This run uses the IHP SG13G2 PDK with a modified .lib file. The gates' delay, capacitance and power values were changed, so the results differ from those of the original IHP SG13G2. The other PDK files (.lef, .gds, wire RC) are unchanged.

$ cat src/rtl/byte_lane_sched_pkg.sv
// Shared types and constants for the byte-lane scheduler.
// Used by byte_lane_sched and rr_arb3.
package byte_lane_pkg;

    localparam int NUM_LANES = 3;
    localparam int LANE_W    = 8;
    localparam int SRC_W     = 2;

    typedef logic [LANE_W-1:0]                 lane_t;
    typedef logic [0:NUM_LANES-1][LANE_W-1:0]  word_t;
    typedef logic [SRC_W-1:0]                  src_t;
    typedef logic [0:NUM_LANES-1][SRC_W-1:0]   src_word_t;

    typedef enum logic {
        FILL = 1'b0,
        HOLD = 1'b1
    } sched_state_e;

    // Search start for the next grant: the requester after the one just served.
    function automatic src_t next_ptr(input src_t granted);
        return (granted == src_t'(NUM_LANES - 1)) ? src_t'(0) : src_t'(granted + src_t'(1));
    endfunction

endpackage

$ cat src/rtl/byte_lane_sched_rr_arb3.sv
// Combinational three-way round-robin arbiter.
// The search starts at ptr and wraps; a pointer of 3 is treated as 0.
module rr_arb3
    import byte_lane_pkg::*;
(
    input  logic [2:0] req,
    input  src_t       ptr,
    output logic [2:0] gnt,
    output src_t       idx,
    output logic       any
);

    src_t       start;
    logic [2:0] cand;

    assign start = (ptr == 2'd3) ? 2'd0 : ptr;

    always_comb begin
        gnt  = '0;
        idx  = '0;
        any  = 1'b0;
        cand = '0;
        for (int i = 0; i < 3; i++) begin
            cand = {1'b0, start} + 3'(i);
            if (cand >= 3'd3) begin
                cand = cand - 3'd3;
            end
            if (!any && req[cand[1:0]]) begin
                any            = 1'b1;
                gnt[cand[1:0]] = 1'b1;
                idx            = cand[1:0];
            end
        end
    end

endmodule

$ cat src/rtl/byte_lane_sched.sv
// Round-robin byte packer: grants one requester per cycle, packs bytes into a 3-lane word.
// Define BYTE_LANE_SCHED_FLUSH_EN to add the flush port for emitting partial words.
module byte_lane_sched #(
    parameter int NUM_LANES = byte_lane_pkg::NUM_LANES,
    parameter int LANE_W    = byte_lane_pkg::LANE_W
) (
    input  logic                                clk,
    input  logic                                rst,
`ifdef BYTE_LANE_SCHED_FLUSH_EN
    input  logic                                flush,
`endif
    input  logic [NUM_LANES-1:0]                req_valid,
    input  logic [LANE_W-1:0]                   req_data [NUM_LANES],
    output logic [NUM_LANES-1:0]                req_ready,
    output logic                                out_valid,
    input  logic                                out_ready,
    output logic [0:NUM_LANES-1][LANE_W-1:0]    out_data,
    output logic [0:NUM_LANES-1][1:0]           out_src,
    output logic [1:0]                          out_fill
);

    import byte_lane_pkg::*;

    sched_state_e state_q, state_d;
    logic [1:0]   fill_cnt_q, fill_cnt_d;
    word_t        lanes_q, lanes_d;
    src_word_t    src_q, src_d;
    src_t         prio_q, prio_d;

    logic [2:0]   arb_gnt;
    src_t         arb_idx;
    logic         arb_any;
    lane_t        sel_byte;
    logic         flush_w;

`ifdef BYTE_LANE_SCHED_FLUSH_EN
    assign flush_w = flush;
`else
    assign flush_w = 1'b0;
`endif

    rr_arb3 u_arb (
        .req (req_valid),
        .ptr (prio_q),
        .gnt (arb_gnt),
        .idx (arb_idx),
        .any (arb_any)
    );

    assign sel_byte = req_data[arb_idx];

    always_comb begin
        state_d    = state_q;
        fill_cnt_d = fill_cnt_q;
        lanes_d    = lanes_q;
        src_d      = src_q;
        prio_d     = prio_q;
        req_ready  = '0;
        case (state_q)
            FILL: begin
                req_ready = arb_gnt;
                if (arb_any) begin
                    for (int i = 0; i < NUM_LANES; i++) begin
                        if (fill_cnt_q == 2'(i)) begin
                            lanes_d[i] = sel_byte;
                            src_d[i]   = arb_idx;
                        end
                    end
                    fill_cnt_d = fill_cnt_q + 2'd1;
                    prio_d     = next_ptr(arb_idx);
                end
                // A flush counts the byte accepted in the same cycle.
                if (fill_cnt_d == 2'd3) begin
                    state_d = HOLD;
                end else if (flush_w && (fill_cnt_d != 2'd0)) begin
                    state_d = HOLD;
                end
            end
            HOLD: begin
                if (out_ready) begin
                    state_d    = FILL;
                    fill_cnt_d = '0;
                    lanes_d    = '0;
                    src_d      = '0;
                end
            end
            default: begin
                state_d = FILL;
            end
        endcase
    end

    always_ff @(posedge clk) begin
        if (rst) begin
            state_q    <= FILL;
            fill_cnt_q <= '0;
            lanes_q    <= '0;
            src_q      <= '0;
            prio_q     <= '0;
        end else begin
            state_q    <= state_d;
            fill_cnt_q <= fill_cnt_d;
            lanes_q    <= lanes_d;
            src_q      <= src_d;
            prio_q     <= prio_d;
        end
    end

    assign out_valid = (state_q == HOLD);
    assign out_data  = lanes_q;
    assign out_src   = src_q;
    assign out_fill  = fill_cnt_q;

endmodule

$ cat config.mk
export PLATFORM = ihp-sg13g2
export DESIGN_NAME = byte_lane_sched
export DESIGN_NICKNAME = d
export VERILOG_FILES = /design/src/rtl/byte_lane_sched_pkg.sv /design/src/rtl/byte_lane_sched_rr_arb3.sv /design/src/rtl/byte_lane_sched.sv
export SDC_FILE = /design/constraint.sdc
export NUM_CORES = 1
export LEC_CHECK = 0
export BUFFER_PORTS_ARGS = -buffer_cell sg13g2_buf_2
export CAP_MARGIN = 20
export CORE_MARGIN = 30
export CORE_UTILIZATION = 47
export DETAILED_ROUTE_END_ITERATION = 12
export GPL_ROUTABILITY_DRIVEN = 0
export LIB_FILES = /design/modified/sg13g2_stdcell_typ_1p20V_25C.lib
export PLACE_DENSITY = 0.73
export SLEW_MARGIN = 25
export SYNTH_ARGS = -nofsm -noshare
export SYNTH_HDL_FRONTEND = slang
export SYNTH_SLANG_ARGS = --single-unit
$ cat constraint.sdc
create_clock -name clk -period 1.6 [get_ports clk]
set_input_delay 0.32 -clock clk [delete_from_list [all_inputs] [get_ports clk]]
set_output_delay 0.32 -clock clk [all_outputs]
set_load 0.01 [all_outputs]
$ cat ihp-sg13g2_excerpts/config.mk
# Excerpt of ihp-sg13g2/config.mk
# The design's config.mk overrides what is set with ?=.
export DONT_USE_CELLS += \
sg13g2_lgcp_1 \
sg13g2_sighold \
sg13g2_slgcp_1 \
sg13g2_dfrbp_2
export IO_PLACER_V ?= Metal2
export IO_PLACER_H ?= Metal3
export MIN_ROUTING_LAYER    ?= Metal2
export MAX_ROUTING_LAYER    ?= Metal5
$ cat ihp-sg13g2_excerpts/tech.lef
# Excerpt of ihp-sg13g2/lef/sg13g2_tech.lef
LAYER Metal2
  TYPE ROUTING ;
  DIRECTION VERTICAL ;
  PITCH 0.48 ;
  WIDTH 0.20 ;
END Metal2
LAYER Metal3
  TYPE ROUTING ;
  DIRECTION HORIZONTAL ;
  PITCH 0.42 ;
  WIDTH 0.20 ;
END Metal3
LAYER Metal4
  TYPE ROUTING ;
  DIRECTION VERTICAL ;
  PITCH 0.48 ;
  WIDTH 0.20 ;
END Metal4
LAYER Metal5
  TYPE ROUTING ;
  DIRECTION HORIZONTAL ;
  PITCH 0.42 ;
  WIDTH 0.20 ;
END Metal5
# Excerpt of ihp-sg13g2/lef/sg13g2_stdcell.lef
SITE CoreSite
  CLASS CORE ;
  SIZE 0.48 BY 3.78 ;
END CoreSite
$ cat ihp-sg13g2_excerpts/setRC.tcl
# Excerpt of ihp-sg13g2/setRC.tcl
# kohm/um and pF/um, for estimates until the routed wires are extracted.
set_layer_rc -layer Metal2 -resistance 2.53519E-03 -capacitance 1.69121E-04
set_layer_rc -layer Metal3 -resistance 1.54329E-03 -capacitance 1.82832E-04
set_layer_rc -layer Metal4 -resistance 6.31424E-04 -capacitance 1.66454E-04
set_layer_rc -layer Metal5 -resistance 6.84051E-04 -capacitance 8.57431E-05
set_wire_rc -signal -resistance 2.07259E-03 -capacitance 1.73072E-04
set_wire_rc -clock -resistance 2.48603E-03 -capacitance 1.44812E-04
$ cat ihp-sg13g2_excerpts/modified/cells.lib
/* Modified .lib (not the original IHP SG13G2 values) */
/* Excerpt of the modified library that the flow read. Cells: for some kinds of gate, the type with
   the most instances after synthesis of run 1. Some cells of the worst setup path after layout of
   run 1 are included. Some of that path's arcs have their delay table, with only the index points
   near the path's slews and loads. Further tables are examples, with their first few index points
   only. Other cells, attributes and tables are omitted. */
/* /design/modified/sg13g2_stdcell_typ_1p20V_25C.lib (modified) */
library (sg13g2_stdcell_typ_1p20V_25C) {
  delay_model : table_lookup;
  capacitive_load_unit (1,pf);
  leakage_power_unit : "1pW";
  time_unit : "1ns";
  voltage_unit : "1V";
  nom_voltage : 1.2;
  power_lut_template (POWER_7x7ds1) {
    variable_1 : input_transition_time;
    variable_2 : total_output_net_capacitance;
  }
  lu_table_template (TIMING_DELAY_7x7ds1) {
    variable_1 : input_net_transition;
    variable_2 : total_output_net_capacitance;
  }
  power_lut_template (passive_POWER_7x1ds1) {
    variable_1 : input_transition_time;
  }
  cell (sg13g2_a21o_1) {
    area : 12.7008;
    cell_leakage_power : 145.632;
    pin (X) {
      direction : "output";
      function : "((A1*A2)+B1)";
      max_capacitance : 0.3;
      internal_power () {
        related_pin : "B1";
        rise_power (POWER_7x7ds1) {
          index_1 ("0.0186, 0.0966, 0.174");
          index_2 ("0.001, 0.0234, 0.039");
          values ( \
            "0.0109927, 0.0117247, 0.0117272", \
            "0.0103665, 0.0109877, 0.0112236", \
            "0.010379, 0.0107927, 0.01082" \
          );
        }
      }
    }
    pin (A1) {
      direction : "input";
      capacitance : 0.00211971;
    }
    pin (A2) {
      direction : "input";
      capacitance : 0.00218973;
    }
    pin (B1) {
      direction : "input";
      capacitance : 0.00205267;
    }
  }
  cell (sg13g2_a21oi_2) {
    area : 14.5152;
    pin (Y) {
      direction : "output";
      function : "!((A1*A2)+B1)";
      max_capacitance : 0.6;
      timing () {
        related_pin : "A1";
        timing_sense : negative_unate;
        timing_type : combinational;
        cell_fall (TIMING_DELAY_7x7ds1) {
          index_1 ("0.0966, 0.174");
          index_2 ("0.001, 0.0468");
          values ( \
            "0.105782, 0.291596", \
            "0.133904, 0.352732" \
          );
        }
      }
    }
    pin (A1) {
      direction : "input";
      capacitance : 0.00453417;
    }
    pin (A2) {
      direction : "input";
      capacitance : 0.00474262;
    }
    pin (B1) {
      direction : "input";
      capacitance : 0.00439929;
    }
  }
  cell (sg13g2_and2_1) {
    area : 9.072;
    cell_leakage_power : 167.884;
    pin (X) {
      direction : "output";
      function : "(A*B)";
      max_capacitance : 0.3;
      timing () {
        related_pin : "A";
        timing_sense : positive_unate;
        timing_type : combinational;
        cell_rise (TIMING_DELAY_7x7ds1) {
          index_1 ("0.0186, 0.0966, 0.174");
          index_2 ("0.001, 0.0234");
          values ( \
            "0.0921535, 0.187764", \
            "0.136897, 0.233861", \
            "0.166259, 0.264371" \
          );
        }
      }
    }
    pin (A) {
      direction : "input";
      capacitance : 0.00223745;
    }
    pin (B) {
      direction : "input";
      capacitance : 0.00223179;
    }
  }
  cell (sg13g2_buf_2) {
    area : 9.072;
    cell_leakage_power : 279.579;
    pin (X) {
      direction : "output";
      function : "A";
      max_capacitance : 0.6;
    }
    pin (A) {
      direction : "input";
      capacitance : 0.00256687;
    }
  }
  cell (sg13g2_buf_8) {
    area : 23.5872;
    pin (X) {
      direction : "output";
      function : "A";
      max_capacitance : 2.4;
      timing () {
        related_pin : "A";
        timing_sense : positive_unate;
        timing_type : combinational;
        cell_fall (TIMING_DELAY_7x7ds1) {
          index_1 ("0.0186, 0.0966");
          index_2 ("0.001, 0.1872");
          values ( \
            "0.110321, 0.225022", \
            "0.175346, 0.292164" \
          );
        }
      }
    }
    pin (A) {
      direction : "input";
      capacitance : 0.00839446;
    }
  }
  cell (sg13g2_dfrbpq_1) {
    area : 48.9888;
    cell_leakage_power : 444.149;
    pin (Q) {
      direction : "output";
      function : "IQ";
      max_capacitance : 0.3;
    }
    pin (CLK) {
      direction : "input";
      capacitance : 0.00268659;
      internal_power () {
        rise_power (passive_POWER_7x1ds1) {
          index_1 ("0.0186, 0.0966");
          values ( \
            "0.0151341, 0.0146049" \
          );
        }
      }
    }
    pin (D) {
      direction : "input";
      capacitance : 0.00137703;
    }
    pin (RESET_B) {
      direction : "input";
      capacitance : 0.00493406;
    }
    ff (IQ,IQN) {
      clear : "RESET_B'";
      clocked_on : "CLK";
      next_state : "D";
    }
  }
  cell (sg13g2_dfrbpq_2) {
    area : 50.8032;
    pin (Q) {
      direction : "output";
      function : "IQ";
      max_capacitance : 0.6;
      timing () {
        related_pin : "CLK";
        timing_sense : non_unate;
        timing_type : rising_edge;
        cell_rise (TIMING_DELAY_7x7ds1) {
          index_1 ("0.0186, 0.0966");
          index_2 ("0.001, 0.0468, 0.078");
          values ( \
            "0.27969, 0.399539, 0.472283", \
            "0.342397, 0.462231, 0.534919" \
          );
        }
      }
    }
    pin (CLK) {
      direction : "input";
      capacitance : 0.00269569;
    }
    pin (D) {
      direction : "input";
      capacitance : 0.00138058;
    }
    pin (RESET_B) {
      direction : "input";
      capacitance : 0.0049768;
    }
    ff (IQ,IQN) {
      clear : "RESET_B'";
      clocked_on : "CLK";
      next_state : "D";
    }
  }
  cell (sg13g2_inv_1) {
    area : 5.4432;
    cell_leakage_power : 71.1936;
    pin (Y) {
      direction : "output";
      function : "!(A)";
      max_capacitance : 0.3;
    }
    pin (A) {
      direction : "input";
      capacitance : 0.00283878;
    }
  }
  cell (sg13g2_inv_2) {
    area : 7.2576;
    pin (Y) {
      direction : "output";
      function : "!(A)";
      max_capacitance : 0.6;
      timing () {
        related_pin : "A";
        timing_sense : negative_unate;
        timing_type : combinational;
        cell_fall (TIMING_DELAY_7x7ds1) {
          index_1 ("0.0186, 0.0966");
          index_2 ("0.001, 0.0468, 0.078");
          values ( \
            "0.0207634, 0.0860003, 0.127387", \
            "0.0410617, 0.140699, 0.186048" \
          );
        }
      }
    }
    pin (A) {
      direction : "input";
      capacitance : 0.00561813;
    }
  }
  cell (sg13g2_mux2_1) {
    area : 18.144;
    cell_leakage_power : 231.559;
    pin (X) {
      direction : "output";
      function : "(!S*A0)+(S*A1)";
      max_capacitance : 0.3;
      timing () {
        related_pin : "A0";
        timing_sense : positive_unate;
        timing_type : combinational;
        cell_rise (TIMING_DELAY_7x7ds1) {
          index_1 ("0.0186, 0.0966");
          index_2 ("0.001, 0.0234, 0.039");
          values ( \
            "0.12442, 0.235637, 0.305544", \
            "0.180349, 0.29209, 0.362149" \
          );
        }
      }
    }
    pin (A0) {
      direction : "input";
      capacitance : 0.00291958;
    }
    pin (A1) {
      direction : "input";
      capacitance : 0.00302884;
    }
    pin (S) {
      direction : "input";
      capacitance : 0.00530283;
    }
  }
  cell (sg13g2_nand3_1) {
    area : 9.072;
    cell_leakage_power : 159.548;
    pin (Y) {
      direction : "output";
      function : "!(A*B*C)";
      max_capacitance : 0.3;
      timing () {
        related_pin : "A";
        timing_sense : negative_unate;
        timing_type : combinational;
        cell_rise (TIMING_DELAY_7x7ds1) {
          index_1 ("0.0186, 0.0966");
          index_2 ("0.001, 0.0234, 0.039");
          values ( \
            "0.0402212, 0.140338, 0.208223", \
            "0.0773919, 0.207818, 0.277885" \
          );
        }
      }
    }
    pin (A) {
      direction : "input";
      capacitance : 0.00290857;
    }
    pin (B) {
      direction : "input";
      capacitance : 0.00303958;
    }
    pin (C) {
      direction : "input";
      capacitance : 0.00300896;
    }
  }
  cell (sg13g2_nor2b_1) {
    area : 9.072;
    cell_leakage_power : 178.453;
    pin (Y) {
      direction : "output";
      function : "!(A+!B_N)";
      max_capacitance : 0.3;
      timing () {
        related_pin : "A";
        timing_sense : negative_unate;
        timing_type : combinational;
        cell_rise (TIMING_DELAY_7x7ds1) {
          index_1 ("0.0186, 0.0966, 0.174");
          index_2 ("0.001, 0.0234");
          values ( \
            "0.0558088, 0.265579", \
            "0.0920415, 0.321309", \
            "0.111574, 0.374147" \
          );
        }
      }
    }
    pin (A) {
      direction : "input";
      capacitance : 0.0026896;
    }
    pin (B_N) {
      direction : "input";
      capacitance : 0.00208466;
    }
  }
  cell (sg13g2_o21ai_1) {
    area : 9.072;
    cell_leakage_power : 176.03;
    pin (Y) {
      direction : "output";
      function : "!((A1+A2)*B1)";
      max_capacitance : 0.3;
      timing () {
        related_pin : "A1";
        timing_sense : negative_unate;
        timing_type : combinational;
        cell_rise (TIMING_DELAY_7x7ds1) {
          index_1 ("0.0186, 0.0966");
          index_2 ("0.001, 0.0234");
          values ( \
            "0.116973, 0.391347", \
            "0.16686, 0.448056" \
          );
        }
      }
      internal_power () {
        related_pin : "B1";
        rise_power (POWER_7x7ds1) {
          index_1 ("0.0186, 0.0966");
          index_2 ("0.001, 0.0234");
          values ( \
            "0.00334871, 0.0043642", \
            "0.00304545, 0.0038975" \
          );
        }
      }
    }
    pin (A1) {
      direction : "input";
      capacitance : 0.00262981;
    }
    pin (A2) {
      direction : "input";
      capacitance : 0.00260567;
    }
    pin (B1) {
      direction : "input";
      capacitance : 0.00250351;
    }
  }
  cell (sg13g2_or2_1) {
    area : 9.072;
    pin (X) {
      direction : "output";
      function : "(A+B)";
      max_capacitance : 0.3;
      timing () {
        related_pin : "B";
        timing_sense : positive_unate;
        timing_type : combinational;
        cell_rise (TIMING_DELAY_7x7ds1) {
          index_1 ("0.0186, 0.0966");
          index_2 ("0.001, 0.0234");
          values ( \
            "0.0741108, 0.167299", \
            "0.122638, 0.216816" \
          );
        }
      }
    }
    pin (A) {
      direction : "input";
      capacitance : 0.0021725;
    }
    pin (B) {
      direction : "input";
      capacitance : 0.00202147;
    }
  }
  cell (sg13g2_or3_1) {
    area : 12.7008;
    cell_leakage_power : 174.35;
    pin (X) {
      direction : "output";
      function : "(A+B+C)";
      max_capacitance : 0.3;
    }
    pin (A) {
      direction : "input";
      capacitance : 0.00228292;
    }
    pin (B) {
      direction : "input";
      capacitance : 0.00222431;
    }
    pin (C) {
      direction : "input";
      capacitance : 0.00211471;
    }
  }
  cell (sg13g2_tiehi) {
    area : 7.2576;
    cell_leakage_power : 61.5501;
    pin (L_HI) {
      direction : "output";
      function : "1";
    }
  }
  cell (sg13g2_xnor2_1) {
    area : 14.5152;
    cell_leakage_power : 257.092;
    pin (Y) {
      direction : "output";
      function : "!(A^B)";
      max_capacitance : 0.3;
      timing () {
        related_pin : "A";
        timing_sense : non_unate;
        timing_type : combinational;
        cell_rise (TIMING_DELAY_7x7ds1) {
          index_1 ("0.0186, 0.0966");
          index_2 ("0.001, 0.0234");
          values ( \
            "0.0745227, 0.255389", \
            "0.112255, 0.299459" \
          );
        }
      }
    }
    pin (A) {
      direction : "input";
      capacitance : 0.00528448;
    }
    pin (B) {
      direction : "input";
      capacitance : 0.00478301;
    }
  }
}
# results with the modified .lib
# ---- Word-level counts from Yosys, hierarchy flattened
# Cells that the tools add are included.
dict set report word_totals {
  in_bits 30
  out_inout_bits 36
  ff_bits 35
  word_cells 101
}
dict set report classes {
  n_bitwise 4
  addsub 7
  order_cmp 10
  n_reduce_logical 12
  n_eq_ne 10
  mux 49
}
# operator n
set ops {}
lappend ops {{two-way mux 24 bit} 2}
lappend ops {{one-hot mux 24 bit (2 select lines)} 1}
lappend ops {{two-way mux 8 bit} 5}
lappend ops {{two-way mux 2 bit} 14}
lappend ops {{binary-select mux 8 bit (select 2 bit)} 1}
lappend ops {{two-way mux 3 bit} 4}
lappend ops {{two-way mux 6 bit} 2}
lappend ops {{one-hot mux 6 bit (2 select lines)} 1}
lappend ops {{two-way mux 1 bit} 11}
lappend ops {{inequality test 2 bit, second input constant} 5}
lappend ops {{less-than comparator 2 x 3 -> 1 bit, second input constant} 3}
lappend ops {{AND reduction 3 bit} 3}
lappend ops {{equality test 2 bit, second input constant} 4}
lappend ops {{binary-select mux 1 bit (select 2 bit)} 3}
lappend ops {{demux 1 bit (select 2 bit)} 3}
lappend ops {{greater-or-equal comparator 2 x 1 -> 1 bit, second input constant} 3}
lappend ops {{greater-or-equal comparator 3 x 2 -> 1 bit, second input constant} 2}
lappend ops {{OR 3 bit} 2}
lappend ops {{subtractor 2 bit, second input constant} 3}
lappend ops {{logical AND 1 bit} 5}
lappend ops {{adder 2 x 1 -> 2 bit, second input constant} 2}
lappend ops {{one-hot mux 2 bit (2 select lines)} 1}
lappend ops {{adder 2 x 1 -> 3 bit, second input constant} 1}
lappend ops {{adder 2 x 2 -> 3 bit, second input constant} 1}
lappend ops {{other kinds (9)} 10}

# ---- Depth between registers and ports, before layout
# Gate-level depths: netlist of run 1.
dict set report depth {
  word_depth 20
  ltp_mapped 7
  depth_no_buf 5
}

# ---- Hierarchy
# A second synthesis of run 1 with hierarchy kept.
dict set report hier_totals {
  hier_cells 178
  area_unflattened_um2 3124.1
}
# mod cells_each area_each_um2 seq_area_each_um2 instances
set by_module_without_submodules {}
lappend by_module_without_submodules {byte_lane_sched 163 2975.3 1714.6 1}
lappend by_module_without_submodules {rr_arb3 15 148.8 0.0 1}

# ---- Least setup slack after synthesis of run 1
# Ideal clock, no wire load.
dict set report synth_timing {
  kind {register to register}
  startpoint {register prio_q[1]}
  endpoint {register lanes_q, in the netlist out_data[0]}
  path_slack_ps -167
  arrival_ps 1558
  setup_time_ps 208
  synth_period_minus_slack_ps 1767
  required_ps 1392
  stages_incl_launch_ff 6
  path_buffers 1
  cell_sequence {dfrbpq_1 -> a21oi_1 -> o21ai_1 -> buf_4 -> mux2_1 -> a21o_1}
}
dict set report synth_between {
  elab_chain_cells 20
  word_cells_on_any_way 38
  cone_classes {add/sub (5); order compare (3); eq/ne (2); mux (22); bitwise (1); reduce/logical (5)}
}
# item line_no
set synth_lines {}
lappend synth_lines {{start: declaration} byte_lane_sched.sv:28} ;# src_t prio_q, prio_d;
lappend synth_lines {{start signal: assignment} byte_lane_sched.sv:105} ;# prio_q <= prio_d;
lappend synth_lines {{equality test 2 bit} byte_lane_sched_rr_arb3.sv:16} ;# assign start = (ptr == 2'd3) ? 2'd0 : ptr;
lappend synth_lines {{two-way mux 2 bit (*)} byte_lane_sched_rr_arb3.sv:16}
lappend synth_lines {{branches (longest 18 deep; another with adder 2 x 1 -> 3 bit)} --}
lappend synth_lines {{end signal: assignment} byte_lane_sched.sv:103} ;# lanes_q <= lanes_d;
lappend synth_lines {{end: declaration} byte_lane_sched.sv:26} ;# word_t lanes_q, lanes_d;
# Every way passes the cells marked *. The select of a mux whose other input is x is not followed.
# A chain may end at the register's enable or synchronous reset.

# ---- Worst setup path in the final report of run 1
dict set report layout_timing {
  startpoint {register prio_q[1]}
  endpoint {output req_ready[1]}
}
dict set report layout_between {
  elab_chain_cells 14
  word_cells_on_any_way 46
  cone_classes {add/sub (5); order compare (9); eq/ne (1); mux (22); bitwise (2); reduce/logical (7)}
}
# item line_no
set layout_lines {}
lappend layout_lines {{equality test 2 bit} byte_lane_sched_rr_arb3.sv:16}
lappend layout_lines {{two-way mux 2 bit (*)} byte_lane_sched_rr_arb3.sv:16}
lappend layout_lines {{adder 2 x 1 -> 3 bit (tied with other cells)} byte_lane_sched_rr_arb3.sv:24} ;# cand = {1'b0, start} + 3'(i);
lappend layout_lines {{greater-or-equal comparator 3 x 2 -> 1 bit (tied with other cells)} byte_lane_sched_rr_arb3.sv:25} ;# if (cand >= 3'd3) begin
lappend layout_lines {{two-way mux 2 bit (tied with other cells)} byte_lane_sched_rr_arb3.sv:25}
lappend layout_lines {{less-than comparator 2 x 3 -> 1 bit (implied by the code) (tied with other cells)} byte_lane_sched_rr_arb3.sv:30} ;# gnt[cand[1:0]] = 1'b1;
lappend layout_lines {{logical AND 1 bit (implied by the code) (tied with other cells)} byte_lane_sched_rr_arb3.sv:30}
lappend layout_lines {{two-way mux 1 bit (implied by the code) (tied with other cells)} byte_lane_sched_rr_arb3.sv:30}
lappend layout_lines {{demux 1 bit (select 2 bit) (tied with other cells)} byte_lane_sched_rr_arb3.sv:30}
lappend layout_lines {{OR 3 bit (no source line) or two-way mux 1 bit (tied branches)} --}
lappend layout_lines {{two-way mux 3 bit or logical NOT 1 bit (tied branches)} byte_lane_sched_rr_arb3.sv:28} ;# if (!any && req[cand[1:0]]) begin
lappend layout_lines {{OR 3 bit (no source line) or logical AND 1 bit (tied branches)} --}
lappend layout_lines {{two-way mux 3 bit (*)} byte_lane_sched_rr_arb3.sv:28}
lappend layout_lines {{two-way mux 3 bit (*)} byte_lane_sched.sv:59} ;# case (state_q)
lappend layout_lines {{end: declaration} byte_lane_sched.sv:14} ;# output logic [NUM_LANES-1:0] req_ready,
# Every way passes the cells marked *; elsewhere a longest branch is shown, timed or not. The select of a mux whose other input is x is not followed.

# ---- Cells and area after synthesis of run 1, for the excerpt's cell types
# cell_type n area_um2
set synth_cells_by_type {}
lappend synth_cells_by_type {dfrbpq_1 35 1714.6}
lappend synth_cells_by_type {o21ai_1 35 317.5}
lappend synth_cells_by_type {a21o_1 22 279.4}
lappend synth_cells_by_type {nand3_1 20 181.4}
lappend synth_cells_by_type {mux2_1 10 181.4}
lappend synth_cells_by_type {nor2b_1 9 81.6}
lappend synth_cells_by_type {inv_1 6 32.7}
lappend synth_cells_by_type {buf_2 5 45.4}
lappend synth_cells_by_type {and2_1 4 36.3}
lappend synth_cells_by_type {buf_8 2 47.2}
lappend synth_cells_by_type {or3_1 2 25.4}
lappend synth_cells_by_type {a21oi_2 1 14.5}
lappend synth_cells_by_type {xnor2_1 1 14.5}
lappend synth_cells_by_type {or2_1 1 9.1}
lappend synth_cells_by_type {tiehi 1 7.3}
lappend synth_cells_by_type {{other types (14)} 63 598.8}
lappend synth_cells_by_type {{all cells} 217 3587.1}

# ---- Worst setup path after layout of run 1, arc by arc
# Loads are pin plus wire capacitance. Wire resistance can move a delay away from a plain table lookup.
dict set report layout_launch {
  kind {register to output}
  launch_clock_arrival_ns 0.4296
}
# cell_type arc edges input_wire_delay_ns input_slew_ns load_cap_pF arc_delay_ns
set layout_path_arcs {}
lappend layout_path_arcs {dfrbpq_2 {CLK -> Q} {rise -> rise} 0.0000 0.0804 0.0233 0.3875}
lappend layout_path_arcs {a21oi_2 {A1 -> Y} {rise -> fall} 0.0006 0.0988 0.0086 0.1373}
lappend layout_path_arcs {o21ai_1 {A1 -> Y} {fall -> rise} 0.0001 0.0931 0.0099 0.2766}
lappend layout_path_arcs {buf_4 {A -> X} {rise -> rise} 0.0001 0.2309 0.0072 0.2862}
lappend layout_path_arcs {or2_1 {B -> X} {rise -> rise} 0.0001 0.0619 0.0120 0.1470}
lappend layout_path_arcs {inv_2 {A -> Y} {rise -> fall} 0.0001 0.0824 0.0090 0.0537}
lappend layout_path_arcs {buf_8 {A -> X} {fall -> fall} 0.0001 0.0358 0.0132 0.1321}
dict set report layout_capture {
  arrival_ns 1.8514
  required_ns 1.2800
  path_slack_ns -0.5714
}

# results with the modified .lib
==> flow_metrics.py, run 1 <==
metrics = {
    "grt": {
        "grt_max_degree": 9,
        "grtUsageTotal_pct": 6.18,
        "antenna_found_initial": 0,
        "grt_pass1_wl_um": 14900,
        "grt_pass1_vias": 2247,
        "grt_overflow": 0,
    },
    "critical_path": {
        "criticalPathCategory": "register to output pin",
        "cp_max_fo": 5,
        "cp.arrival_ns": 1.85,
        "start_kind": "register",
        "reg2reg_depth": 6,
        "cp.required_ns": 1.28,
        "endpoint_kind": "output pin",
    },
    "logic_synthesis": {
        "ys_types": 29,
        "synth_cells": 217,
        "synth-seq-cells": 35,
        "ys.flop_type": "dfrbpq_1",
        "synthTopCellsByCount": "dfrbpq_1 (35), o21ai_1 (35), a21o_1 (22)",
        "syn_area_um2": 3590,
        "synth_area_leader_cell": "dfrbpq_1",
        "synth_top_area_share_pct": 47.8,
        "yosys-top-cells-area": "dfrbpq_1 (48%), o21ai_1 (8.9%), a21o_1 (7.8%)",
        "yosysWarnings": 1,
        "syn_area_per_cell_um2": 16.5,
        "ys_seq_area_share_pct": 47.8,
    },
    "timing": {
        "period_needed_ns": 2.17,
        "setup_slack_ns": -0.571,
        "hold_viol": 0,
        "fin_skew_ns": 0.0106,
        "worst_pin_slew_ns": 0.399,
        "rsz0062_at_grt": "yes",
        "slew_viol_final": 0,
        "min_period_over_period_pct": 136,
        "drv_fanout": 0,
        "max_slew_margin_pct": 84.1,
        "fmax_ghz": 0.461,
        "finalSetupViolCount": 38,
    },
    "final_layout": {
        "drive_gt1_share_pct": 34.6,
        "nets": 432,
        "syn_to_final_growth_pct": 52.5,
        "seqCellArea_um2": 1720,
        "n_fill_cell": 344,
        "design_area_um2": 5470,
        "n_antenna_cell": 0,
        "final_util_pct": 72.4,
        "multiInputGateArea_um2": 1730,
    },
    "route": {
        "via_per_inst": 5.31,
        "drc": 0,
        "vias": 2161,
        "wl_per_cell_um": 24.7,
        "drtAntennaViolNets": 0,
        "finalWirelength_um": 10100,
        "dr.pass1.iters": 4,
        "first_iter_violations": 218,
    },
    "power": {
        "ir_drop_mv": 6.98,
        "leakage_nw": 205,
        "power.density_nw_per_um2": 546,
        "p_total_mw": 2.99,
    },
    "floorplan": {
        "num_tap_cells": 0,
        "start_util_pct": 47.5,
        "core_area_um2": 7550,
        "pin_count": 66,
        "dieArea_um2": 21700,
        "rows": 23,
        "dieWidth_um": 147,
        "die_y_um": 147,
    },
    "clock_network": {
        "clock-root-buffer": "buf_4",
        "max-clock-path-buffers": 2,
        "cts_buffers": 9,
        "clkSinkCount": 35,
        "cts_tree": "built",
        "cts_hold_buf": 0,
        "clock_latency_ns": 0.43,
        "path_clk_slew_ns": 0.08,
        "cts-htree-levels": 3,
    },
    "placed_design": {
        "placed_area_um2": 4920,
        "io_buffers": 65,
        "dp_hpwl_um": 7830,
    },
    "worst_hold_path": {
        "holdPathStages": 4,
        "hold_path_class": "input pin to register",
    },
    "outcome": {
        "violations": "negative setup slack",
        "status": "complete, but fails checks",
    },
    "flow_run": {
        "maxCapViolations": 0,
    },
}
-- flip-flops by register name, summed over array words and instances (netlist names) --
name       cells
out_data      24
out_src        6
out_fill       2
prio_q         2
out_valid      1
-- cells by family after synthesis --
logic type / count (synthesis) / synth area share [%]
AND/OR/NAND/NOR: 79 / 20.4
AO/OA/AOI/OAI: 70 / 20.2
flip-flops: 35 / 47.8
buffers and inverters: 21 / 5.92
multiplexers: 10 / 5.06
XOR/XNOR: 1 / 0.405
other: 1 / 0.202
-- worst paths after layout --
kind,from,end,slack (ns)
worst max-delay path,prio_q[1]$_SDFFE_PP0P_,req_ready[1],-0.57
worst min-delay path,req_data[0],out_data[0]$_SDFFE_PP0P_,0.41
worst max register to register,prio_q[1]$_SDFFE_PP0P_,out_data[8]$_SDFFE_PP0P_,-0.53
worst min register to register,out_src[5]$_SDFFE_PP0P_,out_src[5]$_SDFFE_PP0P_,0.56
-- per-layer routing --
layer	routed length, µm	GRT usage [%]	vias to the layer above
Metal5	0	0	-
Metal4	491	0.126	0
Metal3	4230	9.42	68
Metal2	5340	15.9	964
Metal1	-	-	1129
-- critical path, cell delays in order (launching register included) --
cell      delay [ns]
dfrbpq_2        0.39
a21oi_2         0.14
o21ai_1         0.28
buf_4           0.29
or2_1           0.15
inv_2           0.05
buf_8           0.13
-- timing repair --
item / CTS / global route
pin swaps: 30 / 10
resized for setup: 24 / 18
endpoints found under the setup margin: 40 / 41
setup buffers: 26 / 5
gates cloned: 0 / 0
-- power by group --
| group | switching (mW) | total (mW) | internal, mW |
|---|---|---|---|
| clock network | 0.221 | 0.582 | 0.361 |
| logic | 0.221 | 0.621 | 0.399 |
| registers | 0.0318 | 1.79 | 1.75 |
| total | 0.474 | 2.99 | 2.51 |
-- stage by stage --
step | cells | setup slack, ns | setup TNS [ns] | hold WS (ns)
4_1_cts | 408 | -0.544 | -13.92 | 0.391
5_1_grt | 407 | -0.684 | -19.76 | 0.396
2_1_floorplan | 251 | -0.123 | -2.73 | 0.537
6_report | 407 | -0.571 | -15.50 | 0.406
3_5_place_dp | 370 | -0.533 | -14.47 | 0.524
3_3_place_gp | 369 | -0.510 | -12.04 | 0.513
-- placed cells by master (no fill, tap or decap), types with 2 or more instances in the layout --
cell type | synthesis | final
tiehi | 1 | 35
nor3_2 | 3 | 5
nand2_2 | 0 | 7
buf_4 | 4 | 10
buf_8 | 2 | 14
buf_2 | 5 | 86
dfrbpq_1 | 35 | 31
or3_1 | 2 | 2
nor3_1 | 7 | 5
dfrbpq_2 | 0 | 4
buf_1 | 4 | 55
nor2_1 | 3 | 2
nor2b_1 | 9 | 8
o21ai_1 | 35 | 35
mux2_1 | 10 | 10
nand2_1 | 15 | 8
a21oi_1 | 11 | 6
nand3_1 | 20 | 20
and2_1 | 4 | 3
nand2b_1 | 10 | 10
inv_1 | 6 | 8
inv_2 | 0 | 3
a21oi_2 | 1 | 6
a21o_1 | 22 | 22
nor2_2 | 1 | 2
-- final cells by class --
| cell class | instances | share of cell area [%] |
|---|---|---|
| clock inverters | 5 | 0.498 |
| tie cells | 35 | 4.64 |
| repair buffers | 155 | 28.4 |
| clock buffers | 11 | 2.65 |
| inverters | 6 | 0.697 |
| multi-input cells | 160 | 31.6 |
| flip-flops and latches | 35 | 31.5 |
Power figures use the tool's default switching activity.
==> run 2, diff against run 1 <==
--- a/config.mk
+++ b/config.mk
@@ -17,3 +17,4 @@
 export SYNTH_ARGS = -nofsm -noshare
 export SYNTH_HDL_FRONTEND = slang
 export SYNTH_SLANG_ARGS = --single-unit
+export TNS_END_PERCENT = 30
# results with the modified .lib
==> run 2 against run 1 <==
Effect of this change:
- worst hold slack better by 0.0041 ns
- highest routed layer unchanged
- clock-buffer cell count did not move
- design area fell by 2.8%
- via count decreased by 3.9%
- clock skew rose by 0.0024 ns
- critical path depth stayed put
- flip-flop and latch count is the same
- the run still ends with negative setup slack unresolved
==> flow_metrics.py, run 2 (synthesized netlist as in run 1, its figures left out) <==
metrics = {
    "outcome": {
        "status": "complete, but fails checks",
        "violations": "negative setup slack",
    },
    "placed_design": {
        "placed_area_um2": 4780,
        "io_buffers": 65,
        "dp_hpwl_um": 7540,
    },
    "final_layout": {
        "multiInputGateArea_um2": 1730,
        "drive_gt1_share_pct": 33.3,
        "layout_common_cells": "buf_2 (76), buf_1 (42), o21ai_1 (35), tiehi (35), dfrbpq_1 (31)",
        "seqCellArea_um2": 1720,
        "nets": 409,
        "n_antenna_cell": 0,
        "design_area_um2": 5320,
        "largest_register_ffs": 24,
        "final_common_cell": "buf_2",
        "syn_to_final_growth_pct": 48.3,
        "n_fill_cell": 356,
    },
    "clock_network": {
        "cts-htree-levels": 3,
        "clock_latency_ns": 0.43,
        "clkSinkCount": 35,
        "max-clock-path-buffers": 2,
        "cts_hold_buf": 0,
        "path_clk_slew_ns": 0.08,
        "cts_tree": "built",
        "clock-root-buffer": "buf_4",
        "cts_buffers": 9,
    },
    "power": {
        "power.density_nw_per_um2": 555,
        "leakage_nw": 213,
        "p_total_mw": 2.95,
        "ir_drop_mv": 4.75,
    },
    "grt": {
        "grt_pass1_wl_um": 14300,
        "grtUsageTotal_pct": 5.97,
        "antenna_found_initial": 0,
        "grt_overflow": 0,
        "grt_pass1_vias": 2107,
        "grt_max_degree": 9,
    },
    "critical_path": {
        "critPathTopFamily": "buffers and inverters",
        "cp_slowest_cell": "dfrbpq_2",
        "slowest_delay_ns": 0.37,
        "path_buf_inv": 4,
        "endpoint_kind": "output pin",
        "start_kind": "register",
        "cp_max_fo": 4,
        "cp.required_ns": 1.28,
        "criticalPathCategory": "register to output pin",
        "path_cells": "buf_1 -> o21ai_1 -> buf_2 -> or2_1 -> inv_2 -> buf_8",
        "cp.arrival_ns": 1.78,
    },
    "timing": {
        "min_period_over_period_pct": 131,
        "fmax_ghz": 0.477,
        "finalSetupViolCount": 35,
        "final.setup.tns_ns": -11.13,
        "rsz0062_at_grt": "yes",
        "slew_viol_final": 0,
        "fin_skew_ns": 0.0131,
        "hold_slack_ns": 0.410,
        "hold_viol": 0,
        "period_needed_ns": 2.10,
        "drv_fanout": 0,
        "worst_pin_slew_ns": 0.326,
        "setup_slack_ns": -0.496,
        "max_slew_margin_pct": 87.0,
    },
    "floorplan": {
        "num_tap_cells": 0,
        "pin_count": 66,
        "dieWidth_um": 147,
        "start_util_pct": 47.5,
        "dieArea_um2": 21700,
        "die_y_um": 147,
        "rows": 23,
        "core_area_um2": 7550,
    },
    "route": {
        "dr.pass1.iters": 4,
        "drtAntennaViolNets": 0,
        "wl_metal2_um": 5510,
        "drc": 0,
        "first_iter_violations": 116,
        "wl_per_cell_um": 25.4,
        "metal4_length_um": 400,
        "vias": 2076,
        "dr_wl_metal3_um": 3830,
        "finalWirelength_um": 9740,
        "via_per_inst": 5.41,
    },
    "flow_run": {
        "maxCapViolations": 0,
    },
    "worst_hold_path": {
        "hold_path_class": "input pin to register",
    },
}
==> run 2: changes by cell type in the layout (fill, tap and decap cells not counted) <==
cell,delta
a21oi_1,-3
buf_4,-1
buf_1,-13
and2_2,-1
buf_2,-10
inv_2,-2
and2_1,+1
nand2_1,+4
nand2b_1,-1
nand2b_2,+1
a21oi_2,+3
buf_16,+1
inv_1,+2
nand2_2,-4
==> run 2: final timing paths <==
kind / from / endpoint / slack, ns / depth (start not counted)
setup / recovery: prio_q[0]$_SDFFE_PP0P_ / req_ready[1] / -0.50 / 6
hold / removal: req_data[0] / out_data[0]$_SDFFE_PP0P_ / 0.41 / 4
setup reg to reg: prio_q[0]$_SDFFE_PP0P_ / out_data[14]$_SDFFE_PP0P_ / -0.48 / 7
hold reg to reg: out_src[1]$_SDFFE_PP0P_ / out_src[1]$_SDFFE_PP0P_ / 0.58 / 2
==> run 2: power breakdown <==
part	internal, mW	switching [mW]
Combinational	0.381	0.212
Clock	0.361	0.210
Sequential	1.75	0.0330
==> run 2: what timing repair did <==
item | 4_1_cts | 5_1_grt
setup buffers | 9 | 4
gates cloned | 0 | 0
pin swaps | 17 | 16
resized for setup | 24 | 15
setup endpoints to repair | 39 | 38
endpoints found under the hold margin | 0 | 0
==> run 2: area by class of cell <==
| cell class | count | area share [%] |
|---|---|---|
| repair buffers | 132 | 26.3 |
| multi-input cells | 160 | 32.6 |
| tie cells | 35 | 4.78 |
| flip-flops and latches | 35 | 32.4 |
| inverters | 6 | 0.648 |
| clock buffers | 11 | 2.73 |
| clock inverters | 5 | 0.512 |
==> run 2: worst register-to-register path: cells and delay by family (launching register included) <==
family,cells,stage delay (ns)
muxes,1,0.30
DFF,1,0.37
buffers and inverters,4,0.76
AOI/OAI and AO/OA,2,0.46
==> run 2: layer usage <==
layer | GRT usage (%) | up-vias | part of all wire (%)
Metal5 | 0 | - | 0
Metal4 | 0 | 0 | 4.1
Metal3 | 8.56 | 69 | 39
Metal2 | 16.2 | 913 | 57
Metal1 | - | 1094 | -
==> run 2: per-stage QoR <==
stage / setup slack (ns) / std cells / util, %
final: -0.496 / 384 / 70.4
after global routing: -0.633 / 384 / 70.4
after CTS: -0.497 / 380 / 68.5
after detailed placement: -0.493 / 356 / 63.3
after global placement: -0.477 / 356 / 63.3
after floorplan: -0.123 / 251 / -
